## src/rtl/axi_wr_master_pkg.sv

```systemverilog
// Shared encodings, FSM state type and command legality check for the AXI3 write initiator.
// No ports; imported by axi_wr_master and axi_wr_master_wbuf.
package axi_wr_master_pkg;

    localparam logic [1:0] BURST_FIXED = 2'b00;
    localparam logic [1:0] BURST_INCR  = 2'b01;
    localparam logic [1:0] BURST_WRAP  = 2'b10;

    localparam logic [1:0] RESP_OKAY   = 2'b00;
    localparam logic [1:0] RESP_EXOKAY = 2'b01;
    localparam logic [1:0] RESP_SLVERR = 2'b10;
    localparam logic [1:0] RESP_DECERR = 2'b11;

    typedef enum logic [2:0] {IDLE, CHECK, XFER, RESP, DONE} state_t;

    // Bit positions inside rsp_flags = {timeout, bid_mismatch, rejected}
    localparam int unsigned FLAG_REJECTED     = 0;
    localparam int unsigned FLAG_BID_MISMATCH = 1;
    localparam int unsigned FLAG_TIMEOUT      = 2;

    // Only the low 12 address bits matter: they decide WRAP alignment and 4KB crossing.
    function automatic logic cmd_legal(input logic [11:0] addr, input logic [3:0] len,
                                       input logic [2:0] size, input logic [1:0] burst,
                                       input int unsigned strb_w);
        logic        ok;
        logic [12:0] nbytes;
        logic [12:0] end_addr;
        logic [11:0] mask;
        ok       = 1'b1;
        nbytes   = ({9'd0, len} + 13'd1) << size;
        end_addr = {1'b0, addr} + nbytes;
        mask     = ~(12'hFFF << size);
        if (burst == 2'b11) ok = 1'b0;
        // 2^size > strb_w is the same as size > log2(strb_w) for power-of-two strb_w
        if ((32'd1 << size) > strb_w) ok = 1'b0;
        if (burst == BURST_WRAP) begin
            if (!(len == 4'd1 || len == 4'd3 || len == 4'd7 || len == 4'd15)) ok = 1'b0;
            if ((addr & mask) != 12'd0) ok = 1'b0;
        end
        if (burst == BURST_INCR && end_addr > 13'd4096) ok = 1'b0;
        return ok;
    endfunction

endpackage

```

## src/rtl/axi_wr_master_wbuf.sv

```systemverilog
// Single-entry W channel output register with beat counter and WLAST generation.
// Ports: start/len/id arm a burst; wd_* is the local beat stream; W* drive the AXI W channel;
// w_last_hs flags the final WLAST handshake this cycle, w_done holds it until the next start.
module axi_wr_master_wbuf
    import axi_wr_master_pkg::*;
#(
    parameter int unsigned ID_W   = 4,
    parameter int unsigned DATA_W = 32,
    parameter int unsigned STRB_W = DATA_W / 8
) (
    input  logic              clk,
    input  logic              rst,
    input  logic              start,
    input  logic [3:0]        len,
    input  logic [ID_W-1:0]   id,
    input  logic              wd_valid,
    output logic              wd_ready,
    input  logic [DATA_W-1:0] wd_data,
    input  logic [STRB_W-1:0] wd_strb,
    output logic [ID_W-1:0]   WID,
    output logic [DATA_W-1:0] WDATA,
    output logic [STRB_W-1:0] WSTRB,
    output logic              WLAST,
    output logic              WVALID,
    input  logic              WREADY,
    output logic              w_last_hs,
    output logic              w_done
);

    logic [3:0] cnt_q;
    logic       loading_q;   // beats still to be taken from wd_*
    logic       wd_hs;

    // Accept a new beat when the register is empty or is being drained this cycle
    assign wd_ready  = loading_q && (!WVALID || WREADY);
    assign wd_hs     = wd_valid && wd_ready;
    assign w_last_hs = WVALID && WREADY && WLAST;

    always_ff @(posedge clk or posedge rst) begin
        if (rst) begin
            cnt_q     <= '0;
            loading_q <= 1'b0;
            w_done    <= 1'b0;
            WID       <= '0;
            WDATA     <= '0;
            WSTRB     <= '0;
            WLAST     <= 1'b0;
            WVALID    <= 1'b0;
        end else if (start) begin
            cnt_q     <= len;
            loading_q <= 1'b1;
            w_done    <= 1'b0;
        end else begin
            if (wd_hs) begin
                WDATA  <= wd_data;
                WSTRB  <= wd_strb;
                WID    <= id;
                WVALID <= 1'b1;
                WLAST  <= (cnt_q == 4'd0);
                if (cnt_q == 4'd0) loading_q <= 1'b0;
                else               cnt_q     <= cnt_q - 4'd1;
            end else if (WREADY) begin
                WVALID <= 1'b0;
                WLAST  <= 1'b0;
            end
            if (w_last_hs) w_done <= 1'b1;
        end
    end

endmodule

```

## src/rtl/axi_wr_master.sv

```systemverilog
// AXI3 write-channel initiator: takes one burst command plus its beats, drives AW/W/B and
// returns one response per command; one transaction outstanding at a time.
// Ports: cmd_* command in, wd_* beat stream in, rsp_* response out, AW*/W*/B* AXI3 master side.
module axi_wr_master
    import axi_wr_master_pkg::*;
#(
    parameter int unsigned ID_W      = 4,
    parameter int unsigned ADDR_W    = 32,
    parameter int unsigned DATA_W    = 32,
    parameter int unsigned B_TIMEOUT = 256,
    localparam int unsigned STRB_W   = DATA_W / 8
) (
    input  logic              clk,
    input  logic              rst,
    input  logic              cmd_valid,
    output logic              cmd_ready,
    input  logic [ID_W-1:0]   cmd_id,
    input  logic [ADDR_W-1:0] cmd_addr,
    input  logic [3:0]        cmd_len,
    input  logic [2:0]        cmd_size,
    input  logic [1:0]        cmd_burst,
    input  logic              wd_valid,
    output logic              wd_ready,
    input  logic [DATA_W-1:0] wd_data,
    input  logic [STRB_W-1:0] wd_strb,
    output logic              rsp_valid,
    input  logic              rsp_ready,
    output logic [ID_W-1:0]   rsp_id,
    output logic [1:0]        rsp_resp,
    output logic [2:0]        rsp_flags,
    output logic [ID_W-1:0]   AWID,
    output logic [ADDR_W-1:0] AWADDR,
    output logic [3:0]        AWLEN,
    output logic [2:0]        AWSIZE,
    output logic [1:0]        AWBURST,
    output logic              AWVALID,
    input  logic              AWREADY,
    output logic [ID_W-1:0]   WID,
    output logic [DATA_W-1:0] WDATA,
    output logic [STRB_W-1:0] WSTRB,
    output logic              WLAST,
    output logic              WVALID,
    input  logic              WREADY,
    input  logic [ID_W-1:0]   BID,
    input  logic [1:0]        BRESP,
    input  logic              BVALID,
    output logic              BREADY
);

    localparam int unsigned TMO_W = (B_TIMEOUT > 2) ? $clog2(B_TIMEOUT) : 1;
    localparam logic [TMO_W-1:0] TMO_LAST = TMO_W'((B_TIMEOUT == 0) ? 0 : B_TIMEOUT - 1);

    state_t            state_q, state_d;
    logic [ID_W-1:0]   id_q;
    logic [ADDR_W-1:0] addr_q;
    logic [3:0]        len_q;
    logic [2:0]        size_q;
    logic [1:0]        burst_q;
    logic              aw_done_q;
    logic [TMO_W-1:0]  tmo_q;
    logic              legal, aw_hs, xfer_end, tmo_hit, w_last_hs, w_done, wb_start;

    assign legal    = cmd_legal(addr_q[11:0], len_q, size_q, burst_q, STRB_W);
    assign aw_hs    = AWVALID && AWREADY;
    // Either channel may finish first, or both in the same cycle
    assign xfer_end = (aw_done_q || aw_hs) && (w_done || w_last_hs);
    assign tmo_hit  = (B_TIMEOUT != 0) && (tmo_q == TMO_LAST);
    assign wb_start = (state_q == CHECK) && legal;

    axi_wr_master_wbuf #(
        .ID_W   (ID_W),
        .DATA_W (DATA_W),
        .STRB_W (STRB_W)
    ) u_wbuf (
        .clk       (clk),
        .rst       (rst),
        .start     (wb_start),
        .len       (len_q),
        .id        (id_q),
        .wd_valid  (wd_valid),
        .wd_ready  (wd_ready),
        .wd_data   (wd_data),
        .wd_strb   (wd_strb),
        .WID       (WID),
        .WDATA     (WDATA),
        .WSTRB     (WSTRB),
        .WLAST     (WLAST),
        .WVALID    (WVALID),
        .WREADY    (WREADY),
        .w_last_hs (w_last_hs),
        .w_done    (w_done)
    );

    always_ff @(posedge clk or posedge rst) begin
        if (rst) state_q <= IDLE;
        else     state_q <= state_d;
    end

    always_comb begin
        state_d = state_q;
        unique case (state_q)
            IDLE:    if (cmd_valid) state_d = CHECK;
            CHECK:   state_d = legal ? XFER : DONE;
            XFER:    if (xfer_end) state_d = RESP;
            RESP:    if (BVALID || tmo_hit) state_d = DONE;
            DONE:    if (rsp_ready) state_d = IDLE;
            default: state_d = IDLE;
        endcase
    end

    // cmd_ready stays low while reset is held even though the state is IDLE
    always_comb begin
        cmd_ready = (state_q == IDLE) && !rst;
    end

    always_ff @(posedge clk or posedge rst) begin
        if (rst) begin
            id_q      <= '0;
            addr_q    <= '0;
            len_q     <= '0;
            size_q    <= '0;
            burst_q   <= '0;
            aw_done_q <= 1'b0;
            tmo_q     <= '0;
            AWID      <= '0;
            AWADDR    <= '0;
            AWLEN     <= '0;
            AWSIZE    <= '0;
            AWBURST   <= '0;
            AWVALID   <= 1'b0;
            BREADY    <= 1'b0;
            rsp_valid <= 1'b0;
            rsp_id    <= '0;
            rsp_resp  <= '0;
            rsp_flags <= '0;
        end else begin
            unique case (state_q)
                IDLE: if (cmd_valid) begin
                    id_q    <= cmd_id;
                    addr_q  <= cmd_addr;
                    len_q   <= cmd_len;
                    size_q  <= cmd_size;
                    burst_q <= cmd_burst;
                end
                CHECK: begin
                    if (legal) begin
                        AWID      <= id_q;
                        AWADDR    <= addr_q;
                        AWLEN     <= len_q;
                        AWSIZE    <= size_q;
                        AWBURST   <= burst_q;
                        AWVALID   <= 1'b1;
                        aw_done_q <= 1'b0;
                    end else begin
                        rsp_valid                <= 1'b1;
                        rsp_id                   <= id_q;
                        rsp_resp                 <= RESP_SLVERR;
                        rsp_flags                <= '0;
                        rsp_flags[FLAG_REJECTED] <= 1'b1;
                    end
                end
                XFER: begin
                    if (aw_hs) begin
                        AWVALID   <= 1'b0;
                        aw_done_q <= 1'b1;
                    end
                    if (xfer_end) begin
                        BREADY <= 1'b1;
                        tmo_q  <= '0;
                    end
                end
                RESP: begin
                    tmo_q <= tmo_q + TMO_W'(1);
                    // BVALID wins over a coincident timeout
                    if (BVALID) begin
                        BREADY                       <= 1'b0;
                        rsp_valid                    <= 1'b1;
                        rsp_id                       <= id_q;
                        rsp_resp                     <= BRESP;
                        rsp_flags                    <= '0;
                        rsp_flags[FLAG_BID_MISMATCH] <= (BID != id_q);
                    end else if (tmo_hit) begin
                        BREADY                  <= 1'b0;
                        rsp_valid               <= 1'b1;
                        rsp_id                  <= id_q;
                        rsp_resp                <= RESP_SLVERR;
                        rsp_flags               <= '0;
                        rsp_flags[FLAG_TIMEOUT] <= 1'b1;
                    end
                end
                DONE: if (rsp_ready) rsp_valid <= 1'b0;
                default: ;
            endcase
        end
    end

endmodule

```

## config.mk

```make
export PLATFORM = asap7
export DESIGN_NAME = axi_wr_master
export DESIGN_NICKNAME = d
export VERILOG_FILES = /design/src/rtl/axi_wr_master_pkg.sv /design/src/rtl/axi_wr_master_wbuf.sv /design/src/rtl/axi_wr_master.sv
export SDC_FILE = /design/constraint.sdc
export NUM_CORES = 1
export LEC_CHECK = 0
export ABC_CLOCK_PERIOD_IN_PS = 1870
export BUFFER_PORTS_ARGS = -buffer_cell BUFx4_ASAP7_75t_R
export CORE_ASPECT_RATIO = 1.75
export CORE_UTILIZATION = 35
export CORNER = TC
export DETAILED_ROUTE_END_ITERATION = 7
export PLACE_DENSITY = 0.67
export SETUP_SLACK_MARGIN = 15.0
export SKIP_LAST_GASP = 1
export SYNTH_ARGS = -nofsm -noshare
export SYNTH_HDL_FRONTEND = slang
export SYNTH_SLANG_ARGS = --single-unit
```

## constraint.sdc

```tcl
# times in ps, capacitances in fF
create_clock -name clk -period 1870 [get_ports clk]
set_input_delay 561 -clock clk [delete_from_list [all_inputs] [get_ports clk]]
set_output_delay 561 -clock clk [all_outputs]
set_load 10 [all_outputs]
```

==> results.toml, run 1 <==
[worst_setup_path]
crit_path_max_fanout = 55
critPathCaptureType = "output pin"
r2r-end = "u_wbuf.cnt_q[1]"
critPathCapture = "cmd_ready"
start_kind = "input port"
slowest_stage = "AND4x1"
path_cells = "BUFx4 > INVx4 > AND4x1 > BUFx4"
crit_top_cell = "BUFx4"
crit_start = "rst"
rr_worst_depth = 14
critical_path_required_ps = 1309
crit_type = "in2out"
cpPeakStageDelay_ps = 43
worstReg2RegStart = "size_q[0]"
critPathArrivalTime_ps = 720
r2r_slack_ps = 1002

[logic_synthesis]
synth_cell_type_count = 40
syn_area_um2 = 143
synth-seq-area-share_pct = 43.1
syn_avg_cell_area_um2 = 0.152
ys_seq_elements = 162
ys_warn_count = 1
syn_inst = 939

[sta]
timing.hold.ws_ps = 56.8
rsz0062_at_grt = "no"
setup_viol = 0
hold_viol = 0
min_period_over_period_pct = 68.5
relSlewSlack_pct = 22.1
max_freq_mhz = 780
slew_violations = 0
period_minus_slack_ps = 1281
fin_setup_tns_ps = 0
fin_ws_ps = 589
worst_pin_slew_ps = 249
finClkSkew_ps = 8.53

[route]
wire_per_inst_um = 2.22
ant_nets = 0
drc = 0
vias = 9567
dr.pass1.iters = 4
drt-initial-drc-count = 116
wirelength_mm = 3.27
vias_per_cell = 6.52

[clock_tree]
postCtsSetupBuffers = 0
numCtsBuffers = 17
cts_sinks = 162
clk-insertion-delay-late_ps = 81
clkTransAtPathRegs_ps = 13
clockBufferDepth = 2
htreeDepth = 4
cts_tree = "done"
postCtsResizedCells = 0
root_buffer = "BUFx8"
cts_hold_buf = 0

[die]
boundaryPins = 196
initial_core_util_pct = 35.4
rows = 98
dieArea_um2 = 495
die_h_um = 28.7
core_um2 = 403
die_w_um = 17.3

[pwr]
cellLeakagePower_nw = 126
p_total_mw = 0.814
peakVddDrop_mv = 1.31
powerDensity_nw_per_um2 = 4530

[place]
dp_hpwl_mm = 2.39
placedInstanceArea_um2 = 171
dp_cells = 1436
gp_congestion = 0.542
preCtsSetupSlack_ps = 584
port_buffers = 195

[status]
outcome = "completed"

[hold_path]
min_path_cells = 1
min_path_type = "reg2reg"

[finish]
syn_to_final_growth_pct = 25.8
drive_above_1_share_pct = 44.3
layoutNonFillerInstCount = 1468
fin_nets = 1354
n_antenna_cell = 0
finalInstanceArea_um2 = 179
fill_cells = 1949
final_util_pct = 44.5

[run]
drv_cap = 0

[global_route]
grt_pass1_wl_mm = 5.02
grt_pass1_vias = 9200
grt.total_usage_pct = 7.96
overflow = 0
grt_max_degree = 68
-- where the power goes --
part | total (mW) | switching, mW | leakage (nW) | internal, mW
registers | 0.213 | 0.0388 | 29.4 | 0.174
logic | 0.483 | 0.274 | 85.8 | 0.208
clock network | 0.118 | 0.0519 | 10.6 | 0.0660
-- layer usage --
metal / routed length, um / vias up / global-route usage (%)
M1: - / 3632 / -
M5: 145 / 0 / 2.85
M6: 0 / 0 / 0
M4: 247 / 100 / 2.42
M7: 0 / - / 0
M3: 1690 / 427 / 17.2
M2: 1180 / 5408 / 16.3
-- cells in the mapped netlist --
library cell | instances | area, um2
AND2x2 | 24 | 2.10
AND3x1 | 13 | 1.14
AND4x1 | 12 | 1.22
AO211x2 | 85 | 19.8
AO21x1 | 31 | 2.71
AO221x1 | 6 | 0.875
AO22x1 | 4 | 0.525
AO31x2 | 4 | 0.933
AO32x1 | 3 | 0.350
AO33x2 | 1 | 0.146
AOI211x1 | 2 | 0.350
AOI21x1 | 8 | 0.933
AOI221x1 | 1 | 0.204
AOI22x1 | 5 | 0.729
BUFx2 | 52 | 3.79
BUFx3 | 6 | 0.525
BUFx4f | 1 | 0.117
BUFx6f | 7 | 1.02
DFFASRHQNx1 | 162 | 61.4
INVx1 | 163 | 7.13
INVx2 | 1 | 0.0583
MAJx2 | 4 | 0.525
NAND2x1 | 66 | 5.77
NAND3x1 | 3 | 0.481
NOR2x1 | 18 | 1.57
NOR3x1 | 2 | 0.321
OA211x2 | 11 | 1.28
OA21x2 | 148 | 15.1
OA22x2 | 1 | 0.146
OA31x2 | 3 | 0.656
OAI21x1 | 12 | 1.40
OAI22x1 | 3 | 0.437
OR2x2 | 16 | 1.40
OR3x1 | 25 | 2.19
OR4x1 | 6 | 0.612
OR5x1 | 2 | 0.233
TIEHIx1 | 1 | 0.0437
XNOR2x1 | 1 | 0.175
XNOR2x2 | 18 | 2.89
XOR2x2 | 8 | 1.28
-- how the worst min path moves through the flow --
stage	from	endpoint	slack, ps
floorplan	BREADY	BREADY	55
global placement	rsp_flags[0]	rsp_flags[0]	57
detailed placement	rsp_flags[1]	rsp_flags[1]	57
CTS	rsp_flags[0]	rsp_flags[0]	57
global route	rsp_flags[1]	rsp_flags[1]	58
finish	rsp_flags[0]	rsp_flags[0]	57
-- registers in the layout, summed over array words and instances (netlist names), 2 cells and up --
register and count:
rsp_id 4, rsp_resp 2, u_wbuf.WID 4, rsp_flags 3
AWBURST 2, u_wbuf.WSTRB 4, AWADDR 32, id_q 4
state_q 3, burst_q 2, tmo_q 8, AWSIZE 3
size_q 3, u_wbuf.cnt_q 4, addr_q 32, u_wbuf.WDATA 32
AWID 4, AWLEN 4, len_q 4
-- cell usage in the layout (no fill, tap or decap), types with 3 or more instances in the layout --
cell type and n:
AO21x1 31, OA31x2 3, NAND2x1 66, OR3x1 25
OR2x2 16, INVx4 4, INVx1 162, AND3x1 13
AND4x1 12, XOR2x2 8, OR4x1 6, NAND3x1 3
OAI21x1 12, CKINVDCx5p33 4, XNOR2x2 18, AO22x1 4
BUFx16f 16, AND2x2 24, BUFx3 11, NOR2x1 18
MAJx2 4, AOI22x1 5, OAI22x1 3, TIEHIx1 162
OA21x2 148, AO221x1 6, AO31x2 4, DFFASRHQNx1 162
AOI21x1 8, AO211x2 85, OA211x2 11, AO32x1 3
BUFx4 195
-- cell families after synthesis --
| group | share of synthesized area (%) |
|---|---|
| AND/OR/NAND/NOR | 12.0 |
| buffers and inverters | 8.86 |
| AO/OA/AOI/OAI | 32.7 |
| flip-flops | 43.1 |
| XOR/XNOR | 3.05 |
| adder cells (fa/ha/maj) | 0.368 |
| other | 0.0307 |
-- area by class of cell --
cell class	instances	area, um2	share of cell area (%)
Inverter	164	7.23	4.03
Tap cell	196	5.72	3.19
Timing Repair Buffer	206	20.9	11.6
Clock inverter	15	3.30	1.84
Clock buffer	17	5.31	2.96
Sequential cell	162	61.4	34.2
Tie cell	162	7.09	3.95
Multi-Input combinational cell	546	68.5	38.2
-- critical path, delay by kind of cell --
family,cells,cell delay (ps)
buf+inv,3,100
simple gates,1,43
No activity file was read; power rests on OpenSTA's default activity.
==> run 2, diff against run 1 <==
--- a/config.mk
+++ b/config.mk
@@ -5,7 +5,7 @@
 export SDC_FILE = /design/constraint.sdc
 export NUM_CORES = 1
 export LEC_CHECK = 0
-export ABC_CLOCK_PERIOD_IN_PS = 1870
+export ABC_CLOCK_PERIOD_IN_PS = 1214
 export BUFFER_PORTS_ARGS = -buffer_cell BUFx4_ASAP7_75t_R
 export CORE_ASPECT_RATIO = 1.75
 export CORE_UTILIZATION = 35
==> constraint.sdc (replaced) <==
# times in ps, capacitances in fF
create_clock -name clk -period 1214 [get_ports clk]
set_input_delay 364.2 -clock clk [delete_from_list [all_inputs] [get_ports clk]]
set_output_delay 364.2 -clock clk [all_outputs]
set_load 10 [all_outputs]
==> results.toml, run 2 (same netlist as run 1, synthesis figures left out) <==
[status]
outcome = "completed"

[die]
rows = 98
initial_core_util_pct = 35.4
dieArea_um2 = 495
die_h_um = 28.7
die_w_um = 17.3
boundaryPins = 196
core_um2 = 403

[route]
drt-initial-drc-count = 166
ant_nets = 0
wire_per_inst_um = 2.20
dr_wl_m3_mm = 1.66
wirelength_mm = 3.22
dr.pass1.iters = 3
wl_m4_um = 248
wl_m2_mm = 1.19
drc = 0
vias = 9644
vias_per_cell = 6.57

[finish]
top_regs = "AWADDR x32, addr_q x32, u_wbuf.WDATA x32"
final_common_cell = "BUFx4"
finalInstanceArea_um2 = 179
syn_to_final_growth_pct = 25.4
fin_nets = 1353
most-common-layout-cells = "195 x BUFx4, 162 x DFFASRHQNx1, 162 x TIEHIx1, 162 x INVx1, 148 x OA21x2"
layoutNonFillerInstCount = 1467
n_antenna_cell = 0
drive_above_1_share_pct = 44.2
fill_cells = 1942

[clock_tree]
clockBufferDepth = 2
cts_sinks = 162
postCtsSetupBuffers = 0
clk-insertion-delay-late_ps = 84
htreeDepth = 4
root_buffer = "BUFx8"
numCtsBuffers = 17
postCtsResizedCells = 0
cts_tree = "done"
clkTransAtPathRegs_ps = 14
cts_hold_buf = 0

[worst_setup_path]
slowest_stage = "INVx4"
worstReg2RegStart = "size_q[0]"
critical_path_required_ps = 850
path_delay_family = "buffers and inverters"
path_cells = "BUFx4 > INVx4 > AND4x1 > BUFx4"
critPathArrivalTime_ps = 543
critPathCaptureType = "output pin"
crit_top_cell = "BUFx4"
crit_type = "in2out"
start_kind = "input port"
crit_buf_inv = 3
cpPeakStageDelay_ps = 58
crit_start = "rst"
crit_path_max_fanout = 67

[hold_path]
hp-start = "rsp_resp[0]"
min_path_type = "reg2reg"

[pwr]
seqPwrFrac_pct = 26.1
cellLeakagePower_nw = 126
clkPwrFrac_pct = 14.5
peakVddDrop_mv = 2.00
power.internal_mw = 0.695
combPwrFrac_pct = 59.3
powerDensity_nw_per_um2 = 7010
p_switching_mw = 0.560
switching_share_pct = 44.6

[place]
dp_hpwl_mm = 2.31
gp_congestion = 0.549
placedInstanceArea_um2 = 171
dp_cells = 1434
port_buffers = 195

[run]
drv_cap = 0

[global_route]
grt_max_degree = 91
overflow = 0
grt_pass1_vias = 8925
grt_pass1_wl_mm = 4.92
grt.total_usage_pct = 7.81

[sta]
slew_violations = 0
period_minus_slack_ps = 907
timing.hold.ws_ps = 57.2
worst_pin_slew_ps = 227
min_period_over_period_pct = 74.7
fin_setup_tns_ps = 0
hold_viol = 0
finClkSkew_ps = 10.8
relSlewSlack_pct = 29.1
max_freq_mhz = 1100
rsz0062_at_grt = "no"
setup_viol = 0
==> run 2: changes by cell type in the layout (fill, tap and decap cells not counted), moves of 2 or more <==
cell and delta:
INVx6 -2, BUFx8 +2, INVx8 +2, INVx5 +3, BUFx3 -3
==> run 2: layout make-up <==
class	count	area [um2]	share of cell area, %
clock buffer	19	5.66	3.16
clock inverter	13	2.25	1.26
inverter	164	7.23	4.04
multi-input combinational	546	68.5	38.3
sequential	162	61.4	34.3
tap	196	5.72	3.20
tie	162	7.09	3.96
timing repair buffer	205	21.0	11.7
==> run 2: worst paths after layout <==
path                               endpoint  cells after the start  slack (ps)
min in group asynchronous  u_wbuf.WDATA[20]                      2         323
setup reg to reg              u_wbuf.WID[2]                     14         426
max in group asynchronous        AWADDR[23]                      3         732
hold / removal                  rsp_resp[0]                      1          57
setup / recovery                  cmd_ready                      4         307
hold reg to reg                 rsp_resp[0]                      1          57
==> run 2: metrics by stage <==
stage	setup slack, ps	total power [mW]	utilization, %
2_1_floorplan	138	0.943	-
3_3_place_gp	310	1.07	42.4
3_5_place_dp	308	1.08	42.4
4_1_cts	308	1.26	44.3
5_1_grt	296	1.30	44.4
6_report	307	1.25	44.4
==> run 2: power by group through the flow <==
stage	logic (mW)	clock network [mW]	registers (mW)
2_1_floorplan	0.634	0	0.309
3_3_place_gp	0.741	0	0.331
3_5_place_dp	0.746	0	0.332
4_1_cts	0.748	0.186	0.328
5_1_grt	0.772	0.191	0.333
6_report	0.744	0.182	0.328
==> run 2: per-layer routing <==
| metal | vias to the layer above | global-route usage, % | part of all wire (%) |
|---|---|---|---|
| M1 | 3630 | - | - |
| M2 | 5445 | 16.5 | 37 |
| M3 | 464 | 16.6 | 51 |
| M4 | 105 | 2.39 | 7.7 |
| M5 | 0 | 2.64 | 4.0 |
| M6 | 0 | 0 | 0 |
| M7 | - | 0 | 0 |
==> run 2: worst reg2reg max path: cells and delay by family, from the launching register on <==
kind	cells	stage delay, ps
and+or+nand+nor	6	255
DFF	1	116
xor gates and xnor gates	1	21
AOI/OAI and AO/OA	4	189
buffers and inverters	3	185
==> run 3, diff against run 2 <==
--- a/config.mk
+++ b/config.mk
@@ -5,13 +5,13 @@
 export SDC_FILE = /design/constraint.sdc
 export NUM_CORES = 1
 export LEC_CHECK = 0
-export ABC_CLOCK_PERIOD_IN_PS = 1214
+export ABC_CLOCK_PERIOD_IN_PS = 760
 export BUFFER_PORTS_ARGS = -buffer_cell BUFx4_ASAP7_75t_R
 export CORE_ASPECT_RATIO = 1.75
 export CORE_UTILIZATION = 35
 export CORNER = TC
 export DETAILED_ROUTE_END_ITERATION = 7
-export PLACE_DENSITY = 0.67
+export PLACE_DENSITY = 0.69
 export SETUP_SLACK_MARGIN = 15.0
 export SKIP_LAST_GASP = 1
 export SYNTH_ARGS = -nofsm -noshare
==> constraint.sdc (replaced) <==
# times in ps, capacitances in fF
create_clock -name clk -period 760 [get_ports clk]
set_input_delay 228 -clock clk [delete_from_list [all_inputs] [get_ports clk]]
set_output_delay 228 -clock clk [all_outputs]
set_load 10 [all_outputs]
==> results.toml, run 3 (same netlist as run 1, synthesis figures left out) <==
[worst_setup_path]
r2r-end = "u_wbuf.WDATA[2]"
start_kind = "flip-flop"
r2r_slack_ps = 63
rr_worst_depth = 13
critical_path_required_ps = 819
crit_start = "len_q[1]"
critPathArrivalTime_ps = 756
critPathCaptureType = "flip-flop"
crit_path_max_fanout = 49
crit_type = "reg2reg"
worstReg2RegStart = "len_q[1]"

[route]
drc = 0
vias = 9767
wl_m2_mm = 1.17
dr_wl_m3_mm = 1.71
vias_per_cell = 6.64
wire_per_inst_um = 2.22
wl_m4_um = 244
wirelength_mm = 3.27
dr.pass1.iters = 3
drt-initial-drc-count = 187
ant_nets = 0

[clock_tree]
cts_hold_buf = 0
postCtsResizedCells = 0
htreeDepth = 4
root_buffer = "BUFx8"
cts_tree = "done"
clockBufferDepth = 2
clkTransAtPathRegs_ps = 14
cts_sinks = 162
numCtsBuffers = 17
postCtsSetupBuffers = 0
clk-insertion-delay-late_ps = 87

[place]
dp_hpwl_mm = 2.43
port_buffers = 195
dp_cells = 1439
gp_congestion = 0.552

[finish]
final_common_cell = "BUFx4"
fin_nets = 1357
multi_input_area_um2 = 68.5
n_antenna_cell = 0
fill_cells = 1934
syn_to_final_growth_pct = 25.1
layoutNonFillerInstCount = 1470
top_regs = "AWADDR x32, addr_q x32, u_wbuf.WDATA x32"
most-common-layout-cells = "195 x BUFx4, 162 x DFFASRHQNx1, 162 x TIEHIx1, 162 x INVx1, 148 x OA21x2"
seq_area_um2 = 61.4
drive_above_1_share_pct = 44.3

[sta]
relSlewSlack_pct = 27.3
rsz0062_at_grt = "no"
min_period_over_period_pct = 91.7
worst_pin_slew_ps = 233
setup_viol = 0
hold_viol = 0
finClkSkew_ps = 16.3
period_minus_slack_ps = 697
max_freq_mhz = 1440
slew_violations = 0
fin_setup_tns_ps = 0

[global_route]
grt_pass1_wl_mm = 4.99
grt_max_degree = 129
grt_pass1_vias = 9132
overflow = 0
grt.total_usage_pct = 8.00

[die]
dieArea_um2 = 495
initial_core_util_pct = 35.4
boundaryPins = 196
rows = 98
die_h_um = 28.7
die_w_um = 17.3
core_um2 = 403

[pwr]
powerDensity_nw_per_um2 = 11200
cellLeakagePower_nw = 126
p_total_mw = 2.00
peakVddDrop_mv = 3.28

[run]
drv_cap = 0

[hold_path]
min_path_type = "reg2reg"
min_path_cells = 1
hp-start = "BREADY"
min_to = "BREADY"

[status]
outcome = "completed"
-- run 3: changes by cell type in the layout (fill, tap and decap cells not counted), sizes merged --
cell / delta
BUF: +3
CKINVDC: -2
INV: +2
-- run 3: layer usage --
layer | global-route usage (%) | vias to the layer above | share of wire, %
M2 | 16.7 | 5504 | 36
M5 | 2.83 | 0 | 4.4
M7 | 0 | - | 0
M3 | 17.2 | 518 | 52
M1 | - | 3637 | -
M4 | 2.26 | 108 | 7.5
M6 | 0 | 0 | 0
-- run 3: layout make-up --
type / instances / area share (%)
Clock buffer: 18 / 3.01
Clock inverter: 13 / 0.948
Inverter: 164 / 4.05
Multi-Input combinational cell: 546 / 38.4
Sequential cell: 162 / 34.4
Tap cell: 196 / 3.20
Tie cell: 162 / 3.97
Timing Repair Buffer: 209 / 12.0
-- run 3: metrics by stage --
step	util, %	hold WS, ps	instance area [um2]	worst slack (ps)
4_1_cts	44.3	57.5	178	75.1
6_report	44.3	57.2	178	63.2
5_1_grt	44.3	59.2	178	44.6
3_3_place_gp	42.5	56.5	171	84.7
2_1_floorplan	-	54.9	150	45.3
3_5_place_dp	42.5	57.9	171	79.1
-- run 3: worst max path at each step --
stage                             to  slack (ps)
floorplan                  cmd_ready          45
global placement    u_wbuf.WDATA[31]          85
detailed placement   u_wbuf.WDATA[2]          79
CTS                 u_wbuf.WDATA[31]          75
global route         u_wbuf.WDATA[2]          45
finish               u_wbuf.WDATA[2]          63
-- run 3: critical path, stage by stage (launching register included) --
cell         delay [ps]
DFFASRHQNx1         104
NOR2x1               61
AOI221x1             34
AO32x1               45
AOI21x1              20
XNOR2x2              44
OR3x1                29
OA211x2              34
OA211x2              33
XNOR2x2              29
OR5x1                43
BUFx3                91
AO211x2              62
OA21x2               23
-- run 3: power by group --
part / internal [mW] / switching (mW) / total, mW
Sequential: 0.429 / 0.0871 / 0.516
Combinational: 0.516 / 0.688 / 1.20
Clock: 0.160 / 0.119 / 0.278
